**src/rtl/axi_stream_sideband_crc.sv**
```systemverilog
`default_nettype none
// ============================================================================
// Module      : axi_stream_sideband_crc
// Description : AXI4-Stream pass-through stage that appends a CRC trailer
//               beat to every packet. Data beats go through one output
//               register. The CRC is computed elsewhere and arrives on a
//               sideband input. After a packet's last beat the block waits
//               for that CRC and emits it as an extra, flagged final beat.
// Revision    : 1.0 - initial release
// ----------------------------------------------------------------------------
// Ports
//   clk          in   sole clock, rising edge
//   srst         in   asynchronous reset, active low
//   i_s_tdata    in   slave payload
//   i_s_tkeep    in   slave byte enables (forwarded, never interpreted)
//   i_s_tlast    in   slave end-of-packet (consumed, not forwarded)
//   i_s_tvalid   in   slave valid
//   o_s_tready   out  slave ready (combinational)
//   crc          in   {crc_valid, crc_value}
//   o_m_tdata    out  {crc_beat_flag, payload}
//   o_m_tkeep    out  master byte enables
//   o_m_tlast    out  master end-of-packet, set only on the CRC beat
//   o_m_tvalid   out  master valid
//   i_m_tready   in   master ready
// ============================================================================
module axi_stream_sideband_crc #(
    parameter int DATA_WIDTH = 512,
    parameter int CRC_WIDTH  = 32
) (
    input  logic                    clk,
    input  logic                    srst,
    input  logic [DATA_WIDTH-1:0]   i_s_tdata,
    input  logic [DATA_WIDTH/8-1:0] i_s_tkeep,
    input  logic                    i_s_tlast,
    input  logic                    i_s_tvalid,
    output logic                    o_s_tready,
    input  logic [CRC_WIDTH:0]      crc,
    output logic [DATA_WIDTH:0]     o_m_tdata,
    output logic [DATA_WIDTH/8-1:0] o_m_tkeep,
    output logic                    o_m_tlast,
    output logic                    o_m_tvalid,
    input  logic                    i_m_tready
);

    localparam int KEEP_WIDTH = DATA_WIDTH / 8;

    // Byte-enable pattern of the CRC beat: the low CRC_WIDTH/8 bytes.
    function automatic logic [KEEP_WIDTH-1:0] crc_keep_mask();
        logic [KEEP_WIDTH-1:0] m;
        m = '0;
        for (int i = 0; i < CRC_WIDTH / 8; i++) begin
            m[i] = 1'b1;
        end
        return m;
    endfunction

    localparam logic [KEEP_WIDTH-1:0] c_CRC_KEEP = crc_keep_mask();

    typedef enum logic [0:0] {
        ST_PASS     = 1'b0,
        ST_WAIT_CRC = 1'b1
    } state_t;

    state_t                  r_state;
    state_t                  w_state_next;

    logic [DATA_WIDTH:0]     r_m_tdata;
    logic [KEEP_WIDTH-1:0]   r_m_tkeep;
    logic                    r_m_tlast;
    logic                    r_m_tvalid;

    logic                    w_free;
    logic                    w_s_tready;
    logic                    w_load_data;
    logic                    w_load_crc;
    logic [DATA_WIDTH-1:0]   w_crc_payload;

    // The output register can take a new beat when empty or being drained.
    assign w_free = !r_m_tvalid || i_m_tready;

    // CRC value zero-extended to the payload width; written bit-wise so the
    // equal-width configuration needs no zero-length replication.
    always_comb begin
        w_crc_payload                  = '0;
        w_crc_payload[CRC_WIDTH-1:0]   = crc[CRC_WIDTH-1:0];
    end

    // ------------------------------------------------------------------
    // FSM: state register
    // ------------------------------------------------------------------
    always_ff @(posedge clk or negedge srst) begin
        if (!srst) begin
            r_state <= ST_PASS;
        end else begin
            r_state <= w_state_next;
        end
    end

    // ------------------------------------------------------------------
    // FSM: next state and handshake decode
    // ------------------------------------------------------------------
    always_comb begin
        w_state_next = r_state;
        w_s_tready   = 1'b0;
        w_load_data  = 1'b0;
        w_load_crc   = 1'b0;
        case (r_state)
            ST_PASS: begin
                // Gated by srst so the slave never sees ready while the
                // block is held in reset.
                w_s_tready  = w_free && srst;
                w_load_data = i_s_tvalid && w_s_tready;
                if (w_load_data && i_s_tlast) begin
                    w_state_next = ST_WAIT_CRC;
                end
            end
            ST_WAIT_CRC: begin
                // The CRC value is sampled only on the cycle it is loaded.
                w_load_crc = crc[CRC_WIDTH] && w_free;
                if (w_load_crc) begin
                    w_state_next = ST_PASS;
                end
            end
            default: begin
                w_state_next = ST_PASS;
            end
        endcase
    end

    // ------------------------------------------------------------------
    // Output register stage
    // ------------------------------------------------------------------
    always_ff @(posedge clk or negedge srst) begin
        if (!srst) begin
            r_m_tdata  <= '0;
            r_m_tkeep  <= '0;
            r_m_tlast  <= 1'b0;
            r_m_tvalid <= 1'b0;
        end else if (w_load_data) begin
            r_m_tdata  <= {1'b0, i_s_tdata};
            r_m_tkeep  <= i_s_tkeep;
            r_m_tlast  <= 1'b0;
            r_m_tvalid <= 1'b1;
        end else if (w_load_crc) begin
            r_m_tdata  <= {1'b1, w_crc_payload};
            r_m_tkeep  <= c_CRC_KEEP;
            r_m_tlast  <= 1'b1;
            r_m_tvalid <= 1'b1;
        end else if (i_m_tready) begin
            // Drained with nothing new to load; payload fields are left
            // as they were since they are qualified by valid.
            r_m_tvalid <= 1'b0;
        end
    end

    assign o_s_tready = w_s_tready;
    assign o_m_tdata  = r_m_tdata;
    assign o_m_tkeep  = r_m_tkeep;
    assign o_m_tlast  = r_m_tlast;
    assign o_m_tvalid = r_m_tvalid;

endmodule
`default_nettype wire

```
**config.mk**
```make
export PLATFORM = ihp-sg13g2
export DESIGN_NAME = axi_stream_sideband_crc
export DESIGN_NICKNAME = d
export VERILOG_FILES = /design/src/rtl/axi_stream_sideband_crc.sv
export SDC_FILE = /design/constraint.sdc
export NUM_CORES = 1
export LEC_CHECK = 0
export ABC_CLOCK_PERIOD_IN_PS = 3300
export BUFFER_PORTS_ARGS = -buffer_cell sg13g2_buf_2
export CAP_MARGIN = 10
export CORE_MARGIN = 25
export CORE_UTILIZATION = 34
export CTS_CLUSTER_DIAMETER = 50
export DETAILED_ROUTE_END_ITERATION = 16
export HOLD_SLACK_MARGIN = 0.1
export PLACE_DENSITY = 0.69
export SLEW_MARGIN = 25
export SYNTH_ARGS = -nofsm -noshare
export SYNTH_HDL_FRONTEND = slang
export SYNTH_SLANG_ARGS = --single-unit
```
**constraint.sdc**
```tcl
create_clock -name clk -period 3.3 [get_ports clk]
set_input_delay 0.495 -clock clk [delete_from_list [all_inputs] [get_ports clk]]
set_output_delay 0.495 -clock clk [all_outputs]
set_load 0.01 [all_outputs]
```
Word-level counts from Yosys, hierarchy flattened
Cells that the tools add are included.
Widths: inputs -> output; s select.
{"block": "totals", "word_cells": 29, "reg_bits": 580}
{"block": "op_classes", "reduce_logical": 8, "mux": 15, "n_bitwise": 1}
{"cell": "$mux 513", "n": 2}
{"cell": "$mux 64", "n": 2}
{"cell": "$mux 1", "n": 10}
{"cell": "$logic_and 1x1->1", "n": 4}
{"cell": "$reduce_bool 3->1", "n": 1}
{"cell": "$pmux 1 s2", "n": 1}
{"cell": "$reduce_bool 2->1", "n": 1}
{"cell": "$logic_not 1->1", "n": 1}
{"cell": "$logic_or 1x1->1", "n": 1}
{"cell": "$not 1->1", "n": 1}

Logic depth before layout (Yosys ltp)
Gate-level depths: netlist of run 1.
{"block": "depth", "ltp_word": 7, "depth_mapped": 8, "ltp_nobuf": 3}

Worst setup path before layout of run 1
OpenSTA, ideal clock, no wires.
{"block": "synth_path", "path_type": "input -> output", "from": "in i_m_tready", "to": "out o_s_tready", "t_arrival_ns": 0.822, "n_path_buf": 1, "path_slack_ns": 1.983, "path_stages": 3, "required_time_ns": 2.805, "cell_sequence": "nand2b_1 > buf_1 > and3_1"}
{"block": "synth_via", "elab_chain_len": 3}
{"item": "start: declaration", "line_no": "42", "rtl": "input logic i_m_tready"}
{"item": "$logic_or 1x1->1", "line_no": "79", "rtl": "assign w_free = !r_m_tvalid || i_m_tready;"}
{"item": "$logic_and 1x1->1", "line_no": "111", "rtl": "w_s_tready = w_free && srst;"}
{"item": "$mux 1", "line_no": "107", "rtl": "case (r_state)"}
{"item": "end: declaration", "line_no": "36", "rtl": "output logic o_s_tready,"}
Every way passes these cells.

Worst setup path after layout of run 1
{"block": "layout_path", "from": "in srst", "to": "reg r_m_tdata[144] (netlist: o_m_tdata[144])"}
{"block": "layout_via", "elab_chain_len": 4, "word_cells_on_any_way": 5, "classes_between": "2 x mux; 3 x reduce/logical"}
{"item": "start: declaration", "line_no": "31", "rtl": "input logic srst,"}
{"item": "$logic_and 1x1->1 (*)", "line_no": "111"}
{"item": "$logic_and 1x1->1 (*)", "line_no": "112", "rtl": "w_load_data = i_s_tvalid && w_s_tready;"}
{"item": "$mux 1 (*)", "line_no": "107"}
{"item": "$mux 513 or $reduce_bool 2->1 (tied branches)"}
{"item": "end signal: assignment", "line_no": "140", "rtl": "r_m_tdata <= {1'b0, i_s_tdata};"}
{"item": "end signal: assignment", "line_no": "145", "rtl": "r_m_tdata <= {1'b1, w_crc_payload};"}
{"item": "end: declaration", "line_no": "67", "rtl": "logic [DATA_WIDTH:0] r_m_tdata;"}
Mark *: on every way between the ends. The rest lies on a longest branch, timed or not.
A chain may end at the register's enable or synchronous reset.

==> reports/results.txt, run 1 <==
Status = finished, violations left
Failing checks = fanout limit
Layout cell share with drive strength beyond 1 = 0.3302
Critical Path AT = 2370 ps
PD cells = 381.8 mW/mm2
Core box area = 0.1380 mm2
Peak VDD IR = 0.009006 V
WL per Instance = 39.36 um
Max Clock Freq = 466.1 MHz
N_diodes = 0
Net Count, Synth = 3169
Final ANT Viol Nets = 0
Buffers on Ports = 1193
Synth area leaders = dfrbpq_1 (60%), a21o_1 (15%), nor3_1 (10%)
Tmin final = 2146 ps
Final wirelength = 162.1 mm
Slew Limit Fails = 0
Pwr Total = 24530 uW
Row cnt = 98
Critical path startpoint category = input pin
Setup-failing EPs final = 0
Setup_tns = 0 ps
CP Max Fanout = 8
Vias in the first global route = 25.15k
Clock Tree Buf Depth = 3
CTS sink count = 579
Io pins = 1194
Die W = 423.2 um
Mapped Area = 0.04736 mm2
Grt total ovfl = 0
Number of distinct library cells after synthesis = 20
Clock skew = 8.480 ps
Fill cell count = 8030
Yosys warns = 1
Clk slew on worst S/H paths = 20 ps
CP peak stage delay = 330 ps
Die ar. = 0.1791 mm2
Largest net degree at the start of global routing = 17
Final worst-path cycle share = 0.6502
Max-Cap Viols = 0
DR vias/cell = 5.868
Die height = 423.2 um
DRC errors left = 0
Yosys top cell area share = 0.5989
Post-synthesis register bit count = 579
Area Overhead vs Synth = 35.65%
Worst setup EP type = flop
Layout Nets = 4677
Initial Util = 0.3432
Final Hold Vio Count = 0
Top cell by count, worst path = buf_1
Worst Hold Class = flop to flop
Via count = 24.17k
Crit-path cells = buf_2 > nand3b_1 > buf_1 > buf_1 > buf_1 > buf_1 > buf_1 > buf_1 > nor3_1 > a21o_1
Antenna violations before repair = 4
Pre-Repair DR Iteration Count = 5
Post-synth top area cell = dfrbpq_1
Worst skew pair latency = 340 ps
CTS Buf Count = 110
Worst-Margin Slew = 323.9 ps
GR Util All Layers = 0.1121
Gate count after technology mapping = 2555
# Taps = 0
GP Congestion = 0.6596
CTS tree = built
DP HPWL = 138.9 mm
Post-synthesis sequential area ratio = 0.5989
CP Class = input pin to flop
# Post-CTS Setup Buffers = 0
Resize count post-CTS = 0
Avg Inst Size Synth = 18.54 um2
RSZ-0062 raised after global routing = no
Max-fanout violation count = 1
DR iter-0 viols = 1819
Htree depth = 4
Root buf cell = buf_16
Slew HR = 0.8708
CP Data Required Time = 3530 ps
CTS hold repair buffers = 0
P_leak = 5.088 uW
Slowest CP cell = nand3b_1
First-pass GRT wire length = 219.4 mm
[cell families (layout without fill, tap and decap cells)]
| kind of cell | count (synthesis) | in the layout | synth area share |
|---|---|---|---|
| buffers and inverters | 784 | 2348 | 0.1272 |
| AOI/OAI and AO/OA | 612 | 612 | 0.1601 |
| and+or+nand+nor | 580 | 580 | 0.1138 |
| DFF | 579 | 579 | 0.5989 |
[final timing paths]
| path | from | to | slack [ps] | cells after the start |
|---|---|---|---|---|
| setup / recovery | srst | o_m_tdata[144] | 1150 | 10 |
| hold / removal | o_m_tdata[4] | o_m_tdata[4] | 300 | 2 |
| setup reg to reg | r_state | o_m_tdata[144] | 1210 | 9 |
| hold reg to reg | o_m_tdata[4] | o_m_tdata[4] | 300 | 2 |
| max in group asynchronous | srst | o_m_tdata[445] | 1320 | 8 |
| min in group asynchronous | srst | o_m_tdata[90] | 620 | 2 |
[cell type report]
cell class,count,area (um2),share of cell area
inverters,582,3168,0.04931
flip-flops and latches,579,28360,0.4415
multi-input cells,1192,12970,0.2019
clock buffers,128,5610,0.08732
clock inverters,40,317.5,0.004942
repair buffers,1598,13810,0.2150
[flip-flops by register name, indices dropped and copies added, names as in the netlist]
signal	cells
o_m_tdata	512
o_m_tvalid	1
r_state	1
o_m_tkeep	64
o_m_tlast	1
[cells in the final DEF (no fill, tap or decap), drive strengths merged]
cell type,n
buf,1726
o21ai,33
inv,622
nor2,1
and3,1
a21o,542
a22oi,36
nor3,540
a21oi,1
nand2b,1
nand3b,33
dfrbpq,579
nor2b,2
nand2,1
nand3,1
[metrics by stage]
step / area (um2) / instances / utilization / setup WS [ps] / hold WS [ps]
3_5_place_dp: 58320 / 3951 / 0.4226 / 670.1 / 288.9
5_1_grt: 64240 / 4119 / 0.4656 / 919.3 / 238.3
3_3_place_gp: 58320 / 3951 / 0.4226 / 715.2 / 278.0
4_1_cts: 64240 / 4119 / 0.4656 / 1115 / 212.5
2_1_floorplan: 47360 / 2555 / - / 1983 / 288.0
6_report: 64240 / 4119 / 0.4656 / 1154 / 297.7
[Yosys cell counts]
master and n:
a21o_1 542, a21oi_1 1, a22oi_1 36, and3_1 1, buf_1 65, buf_16 5
buf_2 59, buf_4 11, buf_8 62, dfrbpq_1 579, inv_1 582, nand2_1 1
nand2b_1 1, nand3_1 1, nand3b_1 33, nor2_2 1, nor2b_1 1, nor2b_2 1
nor3_1 540, o21ai_1 33
[report_power, final]
part	switching (uW)	internal (uW)
sequential	609	11800
combinational	2230	1890
clock	2490	5500
total	5330	19200
[critical path: cells and delay by family]
family	cells	cell delay, ps
buffers and inverters	7	1270
AND/OR/NAND/NOR	2	480
AO/OA/AOI/OAI	1	110
[metal layers]
layer / vias to the layer above / wire length, um / global-route usage
Metal1: 11890 / - / -
Metal2: 11610 / 82030 / 0.2682
Metal3: 663 / 74430 / 0.1862
Metal4: 14 / 5627 / 0.001521
Metal5: - / 58 / 0
Note: power is estimated with default switching activity, not from simulation.
==> inputs of run 2 (changes only) <==
--- a/config.mk
+++ b/config.mk
@@ -5,7 +5,7 @@
 export SDC_FILE = /design/constraint.sdc
 export NUM_CORES = 1
 export LEC_CHECK = 0
-export ABC_CLOCK_PERIOD_IN_PS = 3300
+export ABC_CLOCK_PERIOD_IN_PS = 1900
 export BUFFER_PORTS_ARGS = -buffer_cell sg13g2_buf_2
 export CAP_MARGIN = 10
 export CORE_MARGIN = 25
@@ -13,7 +13,7 @@
 export CTS_CLUSTER_DIAMETER = 50
 export DETAILED_ROUTE_END_ITERATION = 16
 export HOLD_SLACK_MARGIN = 0.1
-export PLACE_DENSITY = 0.69
+export PLACE_DENSITY = 0.71
 export SLEW_MARGIN = 25
 export SYNTH_ARGS = -nofsm -noshare
 export SYNTH_HDL_FRONTEND = slang
==> constraint.sdc (replaced) <==
create_clock -name clk -period 1.9 [get_ports clk]
set_input_delay 0.285 -clock clk [delete_from_list [all_inputs] [get_ports clk]]
set_output_delay 0.285 -clock clk [all_outputs]
set_load 0.01 [all_outputs]
==> reports/results.txt, run 2 (synthesized netlist as in run 1, its figures left out) <==
Worst skew pair latency = 350 ps (about the same)
Htree depth = 4 (unchanged)
CP Max Fanout = 8 (unchanged)
Tmin final = 1637 ps
Die height = 423.2 um (unchanged)
Setup crit start = r_state
# Post-CTS Setup Buffers = 0 (unchanged)
Final ANT Viol Nets = 0 (unchanged)
GP Congestion = 0.6532 (-0.97%)
Slowest CP cell = dlygate4sd3_1
Max Clock Freq = 610.8 MHz
CP Data Required Time = 2120 ps (-1410 ps)
Final Core Density = 0.5318 (+0.06621)
Buffers on Ports = 1193 (unchanged)
Clock skew = 18.69 ps (+10.21 ps)
Root buf cell = buf_16
Max reg flops = 512 (unchanged)
P_leak = 4.821 uW (-5.2%)
Worst Reg2Reg Path Length in Cells = 8 (-1)
Setup_tns = 0 ps (unchanged)
Worst-Margin Slew = 494.7 ps (+170.9 ps)
Max-fanout violation count = 1 (unchanged)
Clock Tree Buf Depth = 3 (unchanged)
CTS sink count = 579 (unchanged)
Metal3 WL = 77.69 mm (+4.4%)
Reg2reg start = r_state
CP peak stage delay = 420 ps (+90 ps)
GR Util All Layers = 0.1171 (+0.004978)
Commonest non-fill, non-tap cell in the layout = buf_2
Vias in the first global route = 26.93k (+7.1%)
CTS Buf Count = 108 (-1.8%)
Final Hold Vio Count = 0 (unchanged)
Slew Limit Fails = 0 (unchanged)
Slew HR = 0.8027 (-0.06816)
Fill cell count = 6891 (-14%)
Pwr Total = 44130 uW (+80%)
Io pins = 1194 (unchanged)
Failing checks = fanout limit
Initial Util = 0.3432 (unchanged)
Final cell count without fillers = 4675 (+13%)
Setup-failing EPs final = 0 (unchanged)
Commonest cells after routing, fill and taps aside = buf_2 (1222), inv_1 (604), dfrbpq_1 (579)
Largest net degree at the start of global routing = 17 (unchanged)
Antenna violations before repair = 0 (-4)
# Taps = 0 (unchanged)
Reg-to-reg slack, setup = 260 ps (-950 ps)
Final worst-path cycle share = 0.8616
RR Endpoint = o_m_tdata[11]
Dpl cells = 3991 (+1.0%)
Core box area = 0.1380 mm2 (unchanged)
Grt total ovfl = 0 (unchanged)
First-pass GRT wire length = 230.8 mm (+5.2%)
Final wirelength = 185.3 mm (+14%)
Highest metal used = Metal5
Via count = 28.50k (+18%)
Max-Cap Viols = 0 (unchanged)
Layout cell share with drive strength beyond 1 = 0.2986 (-0.03157)
Critical path startpoint category = flop
Row cnt = 98 (unchanged)
RSZ-0062 raised after global routing = no
DR iter-0 viols = 2623 (+44%)
Status = finished, violations left
CP endpoint = o_m_tdata[11]
PnR worst setup slack = 262.9 ps (-891.6 ps)
Metal4 Wirelength = 15.24 mm (+170%)
Layout Nets = 5228 (+12%)
PD cells = 601.4 mW/mm2 (+58%)
DRC errors left = 0 (unchanged)
Die W = 423.2 um (unchanged)
CP Class = flop to flop
Worst setup EP type = flop
Clk slew on worst S/H paths = 20 ps (about the same)
N_diodes = 0 (unchanged)
Die ar. = 0.1791 mm2 (unchanged)
DR vias/cell = 6.097 (+3.9%)
Area Overhead vs Synth = 54.94%
Peak VDD IR = 0.02291 V (+150%)
Pre-CTS WS = 71.05 ps (-599.0 ps)
Pre-Repair DR Iteration Count = 5 (unchanged)
WL per Instance = 39.64 um (+0.69%)
DP HPWL = 138.0 mm (-0.67%)
Crit-path cells = nand3b_1 > buf_8 > buf_8 > buf_1 > buf_1 > o21ai_1 > dlygate4sd3_1 > a22oi_1
Critical Path AT = 1860 ps (-510 ps)
Worst Hold Class = input pin to flop
Metal2 WL = 92.02 mm (+12%)
CTS tree = built
[run 2: worst min path at each step]
stage	from	endpoint	cells after the start
final	i_s_tdata[20]	o_m_tdata[20]	3
after global routing	crc[12]	o_m_tdata[12]	4
after CTS	i_s_tdata[275]	o_m_tdata[275]	4
after detailed placement	o_m_tdata[22]	o_m_tdata[22]	2
after global placement	o_m_tdata[13]	o_m_tdata[13]	2
after floorplan	o_m_tkeep[0]	o_m_tkeep[0]	2
[run 2: timing repair]
item                                    4_1_cts  5_1_grt
hold buffers                                257      256
hold endpoints to repair                    257      251
endpoints found under the setup margin        0        0
gates resized for setup                       0        0
[run 2: worst max-delay path, delay by kind of cell (launching register included)]
kind                   cells  cell delay, ps
DFF                        1             190
and+or+nand+nor            1             170
buffers and inverters      5             960
AOI/OAI and AO/OA          2             190
[run 2: area by class of cell]
type / count / area [um2] / share of cell area
Sequential cell: 579 / 28360 / 0.3865
Timing Repair Buffer: 2151 / 22780 / 0.3105
Multi-Input combinational cell: 1192 / 12970 / 0.1768
Clock buffer: 137 / 5866 / 0.07994
Inverter: 582 / 3168 / 0.04317
Clock inverter: 34 / 225.0 / 0.003066
[run 2: report_power, final]
part | internal (uW) | total, uW | switching, uW
clock | 9920 | 14300 | 4390
combinational | 3940 | 8180 | 4240
sequential | 20500 | 21600 | 1140
total | 34400 | 44100 | 9770
[run 2: layer usage]
metal   vias up  global-route usage
Metal2    13820              0.2823
Metal5        -                   0
Metal1    12970                   -
Metal3     1677              0.1876
Metal4       36            0.008071
[run 2: stage by stage]
stage	hold slack (ps)	cell area [um2]
2_1_floorplan	288.0	47360
3_3_place_gp	284.7	58910
3_5_place_dp	288.2	58910
4_1_cts	100.0	69200
5_1_grt	95.24	73380
6_report	204.5	73380
==> inputs of run 3 (changes only) <==
--- a/config.mk
+++ b/config.mk
@@ -13,7 +13,6 @@
 export CTS_CLUSTER_DIAMETER = 50
 export DETAILED_ROUTE_END_ITERATION = 16
 export HOLD_SLACK_MARGIN = 0.1
-export PLACE_DENSITY = 0.71
 export SLEW_MARGIN = 25
 export SYNTH_ARGS = -nofsm -noshare
 export SYNTH_HDL_FRONTEND = slang
==> reports/results.txt, run 3 (synthesized netlist as in run 1, its figures left out) <==
Status = finished, violations left
Failing checks = fanout limit
Pre-Repair DR Iteration Count = 5 (unchanged)
RSZ-0062 raised after global routing = no
Worst skew pair latency = 350 ps (about the same)
Slowest CP cell = nor2b_2
Worst Hold Class = input pin to flop
DR vias/cell = 5.843 (-4.2%)
Io pins = 1194 (unchanged)
Core box area = 0.1380 mm2 (unchanged)
Worst hold start = i_s_tkeep[54]
Commonest non-fill, non-tap cell in the layout = buf_2
Row cnt = 98 (unchanged)
Via count = 26.01k (-8.7%)
N_diodes = 0 (unchanged)
Setup-failing EPs final = 0 (unchanged)
Clock Tree Buf Depth = 3 (unchanged)
Metal2 WL = 86.63 mm (-5.9%)
Tmin final = 1667 ps (+30.04 ps)
Die height = 423.2 um (unchanged)
Worst setup EP type = flop
Layout Nets = 5007 (-4.2%)
Largest net degree at the start of global routing = 17 (unchanged)
Worst-Margin Slew = 351.1 ps (-143.6 ps)
Vias in the first global route = 26.33k (-2.2%)
Final wirelength = 171.6 mm (-7.4%)
DP HPWL = 140.4 mm (+1.8%)
Slew Limit Fails = 0 (unchanged)
GP Congestion = 0.6523 (-0.14%)
Setup crit start = o_m_tvalid
CTS Buf Count = 110 (+1.9%)
Critical path startpoint category = flop
Commonest cells after routing, fill and taps aside = buf_2 (1213), inv_1 (596), dfrbpq_1 (579)
Die ar. = 0.1791 mm2 (unchanged)
DR iter-0 viols = 1783 (-32%)
CP Class = flop to flop
Final ANT Viol Nets = 0 (unchanged)
Max-fanout violation count = 1 (unchanged)
Buffers on Ports = 1193 (unchanged)
Max Clock Freq = 599.8 MHz (-1.8%)
Cell family with most CP delay = buffers and inverters
Clk slew on worst S/H paths = 20 ps (about the same)
DRC errors left = 0 (unchanged)
Crit-path cells = nor2b_2 > buf_4 > buf_8 > buf_2 > buf_1 > buf_1 > nor3_1 > a21o_1
Metal4 Wirelength = 7.822 mm (-49%)
Max-Cap Viols = 0 (unchanged)
GR Util All Layers = 0.1172 (about the same)
Resize count post-CTS = 0 (unchanged)
Buf/Inv on CP = 5 (unchanged)
Reg2reg start = o_m_tvalid
WL per Instance = 38.55 um (-2.7%)
CP Data Required Time = 2130 ps (about the same)
Htree depth = 4 (unchanged)
Slew HR = 0.8600 (+0.05728)
CP peak stage delay = 340 ps (-80 ps)
Die W = 423.2 um (unchanged)
Area Overhead vs Synth = 47.35%
Grt total ovfl = 0 (unchanged)
Layout cell share with drive strength beyond 1 = 0.3138 (+0.01518)
First-pass GRT wire length = 229.7 mm (-0.49%)
Root buf cell = buf_16
Final Core Density = 0.5058 (-0.02602)
Antenna violations before repair = 0 (unchanged)
PD cells = 620.2 mW/mm2 (+3.1%)
# Taps = 0 (unchanged)
Initial Util = 0.3432 (unchanged)
Metal3 WL = 76.93 mm (-0.98%)
Final Hold Vio Count = 0 (unchanged)
Setup_tns = 0 ps (unchanged)
Max reg flops = 512 (unchanged)
Critical Path AT = 1890 ps (+30 ps)
CP Max Fanout = 8 (unchanged)
CTS tree = built
Clock skew = 7.075 ps (-11.61 ps)
Top cell by count, worst path = buf_1
Peak VDD IR = 0.01264 V (-45%)
P_leak = 4.877 uW (+1.2%)
CTS sink count = 579 (unchanged)
Final worst-path cycle share = 0.8774 (+0.01581)
-- run 3: cell type report --
class,instances,area (um2)
clock buffers,132,5683
clock inverters,39,283.0
fillers,7559,68190
inverters,582,3168
multi-input cells,1192,12970
flip-flops and latches,579,28360
repair buffers,1928,19320
-- run 3: final timing paths --
check                                       to  slack [ps]  cells past startpoint
worst max-delay path            o_m_tdata[499]         230                      8
worst min-delay path             o_m_tkeep[54]         180                      4
worst max register to register  o_m_tdata[499]         230                      8
worst min register to register   o_m_tdata[19]         300                      2
max in group asynchronous       o_m_tdata[466]         660                      6
min in group asynchronous       o_m_tdata[150]         440                      3
-- run 3: timing repair --
item / in CTS / in global routing
endpoints found under the hold margin: 250 / 60
setup buffers: 0 / 0
hold buffers: 250 / 60
-- run 3: per-layer routing --
layer,GRT usage,vias up,share of wire
Metal5,0.0004370,-,0.0014
Metal4,0.004468,13,0.046
Metal3,0.1909,900,0.45
Metal2,0.2815,12560,0.50
Metal1,-,12540,-
-- run 3: metrics by stage --
stage	total power [uW]	std cells	hold slack, ps	worst slack (ps)	area (um2)
2_1_floorplan	24540	2555	288.0	812.5	47360
4_1_cts	43220	4392	100.1	209.1	68810
6_report	43290	4452	178.4	232.9	69790
3_3_place_gp	28890	3971	275.3	125.7	58760
3_5_place_dp	28970	3971	286.7	124.7	58760
5_1_grt	44570	4452	93.76	72.75	69790
-- run 3: tightest hold or removal path, stage by stage --
cell and delay (ps):
buf_2 60, inv_1 30, nor3_1 40, a21o_1 80
-- run 3: where the power goes --
| group | switching [uW] | total, uW | internal, uW |
|---|---|---|---|
| Sequential | 1070 | 21600 | 20500 |
| Combinational | 4070 | 7780 | 3710 |
| Clock | 4290 | 13900 | 9640 |
| Total | 9440 | 43300 | 33800 |
